### src/rtl/mem_responder.sv
// mem_responder: single-request memory responder. A request is latched when
// the block is idle, held for LATENCY cycles, then completed with a one-cycle
// done pulse. Reads register storage data onto data_out and writes commit to
// storage. Requests that arrive while busy are dropped.
module mem_responder #(
  parameter int ADDR_WIDTH = 8,   // word-address bits, depth = 2**ADDR_WIDTH
  parameter int LATENCY    = 4    // accept-to-completion cycles, 1..15
) (
  input  logic        clk,
  input  logic        rst,
  input  logic        enable,
  input  logic        wr,
  input  logic [15:0] addr,
  input  logic [15:0] data_in,
  output logic        busy,
  output logic        done,
  output logic [15:0] data_out
);

  typedef enum logic {IDLE = 1'b0, WAIT = 1'b1} state_t;

  state_t                r_state, w_state_nxt;
  logic [3:0]            r_cnt;
  logic                  r_wr;
  logic [ADDR_WIDTH-1:0] r_widx;
  logic [15:0]           r_wdata;
  logic                  r_done;
  logic [15:0]           r_dout;
  logic [15:0]           r_mem [0:(1<<ADDR_WIDTH)-1];
  logic                  w_accept;
  logic                  w_complete;
  logic                  w_unused_addr;

  // Byte bit and bits above the word index are deliberately dropped
  // (address space aliases); fold them here so they are consumed.
  assign w_unused_addr = ^addr;

  // State register; reset wins over any transition.
  always_ff @(posedge clk) begin
    if (rst) r_state <= IDLE;
    else     r_state <= w_state_nxt;
  end

  // Next state plus accept/complete strobes.
  always_comb begin
    w_state_nxt = r_state;
    w_accept    = 1'b0;
    w_complete  = 1'b0;
    case (r_state)
      IDLE: if (enable) begin
        w_accept    = 1'b1;
        w_state_nxt = WAIT;
      end
      WAIT: if (r_cnt == 4'd0) begin
        w_complete  = 1'b1;
        w_state_nxt = IDLE;
      end
      default: w_state_nxt = IDLE;
    endcase
  end

  // Latency counter, done pulse and read-data register.
  always_ff @(posedge clk) begin
    if (rst) begin
      r_cnt  <= 4'd0;
      r_done <= 1'b0;
      r_dout <= 16'h0000;
    end else begin
      r_done <= w_complete;
      if (w_accept)
        r_cnt <= 4'(LATENCY - 1);
      else if (r_state == WAIT && r_cnt != 4'd0)
        r_cnt <= r_cnt - 4'd1;
      if (w_complete && !r_wr)
        r_dout <= r_mem[r_widx];
    end
  end

  // Request fields are captured only on accept; enable while busy is ignored.
  always_ff @(posedge clk) begin
    if (!rst && w_accept) begin
      r_wr    <= wr;
      r_widx  <= addr[ADDR_WIDTH:1];
      r_wdata <= data_in;
    end
  end

  // Storage write port; reset never touches contents, and an abandoned
  // write never reaches here because reset blocks completion.
  always_ff @(posedge clk) begin
    if (!rst && w_complete && r_wr)
      r_mem[r_widx] <= r_wdata;
  end

  assign busy     = (r_state == WAIT);
  assign done     = r_done;
  assign data_out = r_dout;

endmodule

### config.mk
export PLATFORM = asap7
export DESIGN_NAME = mem_responder
export DESIGN_NICKNAME = d
export VERILOG_FILES = /design/src/rtl/mem_responder.sv
export SDC_FILE = /design/constraint.sdc
export NUM_CORES = 2
export LEC_CHECK = 0
export BUFFER_PORTS_ARGS = -buffer_cell BUFx2_ASAP7_75t_R
export CAP_MARGIN = 20
export CORE_MARGIN = 2
export CORE_UTILIZATION = 29
export CORNER = TC
export DETAILED_ROUTE_END_ITERATION = 8
export SYNTH_ARGS = -nofsm -noshare
export SYNTH_HDL_FRONTEND = slang
export SYNTH_SLANG_ARGS = --single-unit
### constraint.sdc
# times in ps, capacitances in fF
create_clock -name clk -period 409 [get_ports clk]
set_input_delay 61.35 -clock clk [delete_from_list [all_inputs] [get_ports clk]]
set_output_delay 61.35 -clock clk [all_outputs]
set_load 5 [all_outputs]
==> results.sh <==
export IMPL_globalplace_congestion=0.5934
export IMPL_synth_ff_type="DFFHQNx1"
export IMPL_synthTopCellsByCount="AND3x1, DFFHQNx1, AOI21x1"
export IMPL_initial_core_util_pct=29.09
export IMPL_power_frac_seq_pct=40.9
export IMPL_postRouteAntennaNets=0
export IMPL_async_reset_ff_share_pct=0
export IMPL_die_height_um=103.9
export IMPL_crit_chain="BUFx12f, BUFx12f, BUFx6f, BUFx6f, NAND2x1, OA211x2, OA33x2, AND3x1, OR4x1, AO21x1, OA211x2"
export IMPL_clock_sinks=4143
export IMPL_synth_compound_area_share_pct=28.17
export IMPL_root_buffer="BUFx24"
export IMPL_clk_pin_slew_ps=18
export IMPL_pre_cts_ws_ps=-102.7
export IMPL_die_area_um2=10790
export IMPL_cts_made_buffers=224
export IMPL_grt_max_degree=89
export IMPL_criticalPathCategory="reg -> reg"
export IMPL_io_buffer_count=45
export IMPL_ir_worst_vdd_v=0.007110
export IMPL_synth_top_cell_by_area="DFFHQNx1"
export IMPL_num_vias=217400
export IMPL_fin_worst_skew_ps=18.82
export IMPL_fp_row_count=369
export IMPL_final_layout_size_suffix_gt1_share_pct=25.36
export IMPL_drcViolationCount=0
export IMPL_viasPerCell=9.011
export IMPL_synth_most_common_cell="AND3x1"
export IMPL_max_freq_ghz=2.125
export IMPL_crit_fanout=31
export IMPL_power_internal_w=0.02169
export IMPL_crit_arrival_ps=615
export IMPL_hold_ws_ps=51.18
export IMPL_rsz0062_at_grt="yes"
export IMPL_cpPeakStageDelay_ps=71
export IMPL_crit_path_end_kind="flip-flop"
export IMPL_synthXorXnorAreaFrac_pct=0.01109
export IMPL_tns_ps=-31762
export IMPL_violations="max-slew violations, negative setup slack"
export IMPL_ys_seq_area_share_pct=41.78
export IMPL_ys_types=32
export IMPL_cp_slowest_cell="DFFHQNx3"
export IMPL_layout_setup_ws_ps=-61.60
export IMPL_hpwlAfterDp_um=61260
export IMPL_slew_limit_headroom_pct=-11.28
export IMPL_die_w_um=103.9
export IMPL_report_final_slew_viol_count=47
export IMPL_ios=54
export IMPL_drt_initial_drc_count=5852
export IMPL_grt_usage_pct=9.224
export IMPL_synthTopCellsByArea="DFFHQNx1, AOI21x1, AND3x1"
export IMPL_max_clock_path_buffers=4
export IMPL_synth_comb_area_leader="compound AO/OA/AOI/OAI gates"
export IMPL_status="finished with violations"
export IMPL_startpoint_type="flip-flop"
export IMPL_netlist_area_leader_share_pct=41.78
export IMPL_synth_simple_area_share_pct=20.48
export IMPL_hp_class="reg -> reg"
export IMPL_pwr_share_clk_pct=36.3
export IMPL_num_nets_final=22690
export IMPL_timing_hold_violations_final=0
export IMPL_synth_fa_ha_area_share_pct=0
export IMPL_worstMarginPinSlew_ps=356.1
export IMPL_post_route_min_period_ps=470.6
export IMPL_core_um2=9942
export IMPL_synthesis_nets=22310
export IMPL_grt_pass1_wl_um=122400
export IMPL_syn_area_per_cell_um2=0.1298
export IMPL_final_fill_count=42380
export IMPL_diodes=0
export IMPL_switching_share_pct=28.75
export IMPL_cp_top_family="compound AO/OA/AOI/OAI gates"
export IMPL_routed_wl_um=87500
export IMPL_grt_pass1_vias=183500
export IMPL_ys_warn_count=1
export IMPL_p_switching_w=0.008752
export IMPL_insertion_delay_ps=157
export IMPL_syn_to_final_growth_pct=10.71
export IMPL_avgRoutedWirePerCell_um=3.627
export IMPL_p_per_area_nw_per_um2=9508
export IMPL_worst_path_buf_inv=4
export IMPL_power_leakage_nw=3395
export IMPL_synth_cells=22270
export IMPL_worstPathRequired_ps=554
export IMPL_period_share_pct=115.1
export IMPL_detail_route_first_pass_iterations=6
export IMPL_htree_num_levels=4
export IMPL_finalSetupViolations=2379
export IMPL_cap_violations=0
export IMPL_combPwrFrac_pct=22.9
export IMPL_synth_seq_cells=4143
export IMPL_cts_tree="done"
export IMPL_grt_overflow=0
export IMPL_netlist_area_um2=2892
## through the flow
| stage | std cells | utilization [%] | instance area [um2] | power [W] |
|---|---|---|---|---|
| 5_1_grt | 24130 | 32.20 | 3202 | 0.03094 |
| 2_1_floorplan | 22270 | - | 2892 | 0.01730 |
| 3_5_place_dp | 23310 | 30.23 | 3006 | 0.01925 |
| 6_report | 24130 | 32.20 | 3202 | 0.03044 |
| 4_1_cts | 24030 | 32.01 | 3182 | 0.03027 |
| 3_3_place_gp | 23310 | 30.23 | 3006 | 0.01924 |
## path summary, 6_finish.rpt
| path | startpoint | end | slack (ps) | cells after the start |
|---|---|---|---|---|
| worst min register to register | r_mem[247][9] | r_mem[247][9] | 51 | 1 |
| worst max register to register | r_widx[1] | data_out[6] | -62 | 11 |
| worst min-delay path | r_mem[247][9] | r_mem[247][9] | 51 | 1 |
| worst max-delay path | r_widx[1] | data_out[6] | -62 | 11 |
## sequential cells by signal (all words and copies together) (netlist names)
register,count
r_mem,4096
data_out,16
r_wdata,16
r_widx,8
r_cnt,4
busy,1
done,1
r_wr,1
## power groups by stage
stage | sequential, W | combinational (W) | clock (W)
after floorplan | 0.0128 | 0.00455 | 0
after global routing | 0.0124 | 0.00713 | 0.0114
after detailed placement | 0.0129 | 0.00639 | 0
after CTS | 0.0125 | 0.00676 | 0.0110
final | 0.0124 | 0.00697 | 0.0110
after global placement | 0.0129 | 0.00639 | 0
## cells in the final DEF (no fill, tap or decap), types with 22 or more instances in the layout
cell type	Yosys	layout
OA211x2	1961	1961
AO32x1	22	22
OA33x2	450	450
INVx1	1979	1977
NAND2x2	0	41
OR2x2	65	65
BUFx3	425	1064
BUFx6f	15	1000
AO21x1	214	169
NOR2x1	33	31
AND3x1	4163	4154
BUFx10	0	88
BUFx4f	11	102
DFFHQNx1	4143	4123
AND2x2	61	52
BUFx24	0	248
BUFx12f	2	163
OR4x1	27	27
AO21x2	0	45
AOI21x1	4125	4125
OAI21x1	58	58
INVx3	0	37
BUFx4	0	22
AND4x1	71	45
BUFx2	2038	286
NAND2x1	2268	2227
OR3x1	56	55
AND4x2	0	26
## worst register-to-register path, stage by stage, from the launching register on
cell and delay (ps):
DFFHQNx3 71, BUFx12f 24, BUFx12f 34, BUFx6f 41, BUFx6f 38, NAND2x1 20
OA211x2 36, OA33x2 40, AND3x1 39, OR4x1 57, AO21x1 31, OA211x2 35
## repair_timing
action	CTS	global route
hold buffers	207	0
endpoints found under the hold margin	47	0
endpoints found under the setup margin	2667	3408
cloned	49	33
setup buffers	60	64
gates resized for setup	443	202
pin swaps	69	71
## cell families (layout without fill, tap and decap cells)
logic type      Yosys count  after routing
compound gates         6905           6905
simple gates           6751           6751
buf+inv                4473           5030
flops                  4143           4143
xor+xnor                  2              2
## routing by layer
| metal | share of wire (%) | wire length [um] | track usage [%] | vias to the layer above |
|---|---|---|---|---|
| M1 | - | - | - | 78060 |
| M2 | 37 | 32300 | 21.80 | 124200 |
| M3 | 49 | 42630 | 18.91 | 14200 |
| M4 | 12 | 10340 | 2.505 | 897 |
| M5 | 2.5 | 2214 | 1.481 | 13 |
| M6 | 0.023 | 20 | 0 | 0 |
| M7 | 0 | 0 | 0 | - |
## layout make-up
class                      instances  area (um2)  area share [%]
tap                             1294       37.73           1.179
clock buffer                     349       118.3           3.695
timing repair buffer            2640       328.7           10.27
multi-input combinational      13660        1412           44.10
timing repair inverter             2      0.2041        0.006376
sequential                      4143        1209           37.75
clock inverter                    57       8.938          0.2792
inverter                        1982       87.12           2.721
Note: power is estimated with default switching activity, not from simulation.
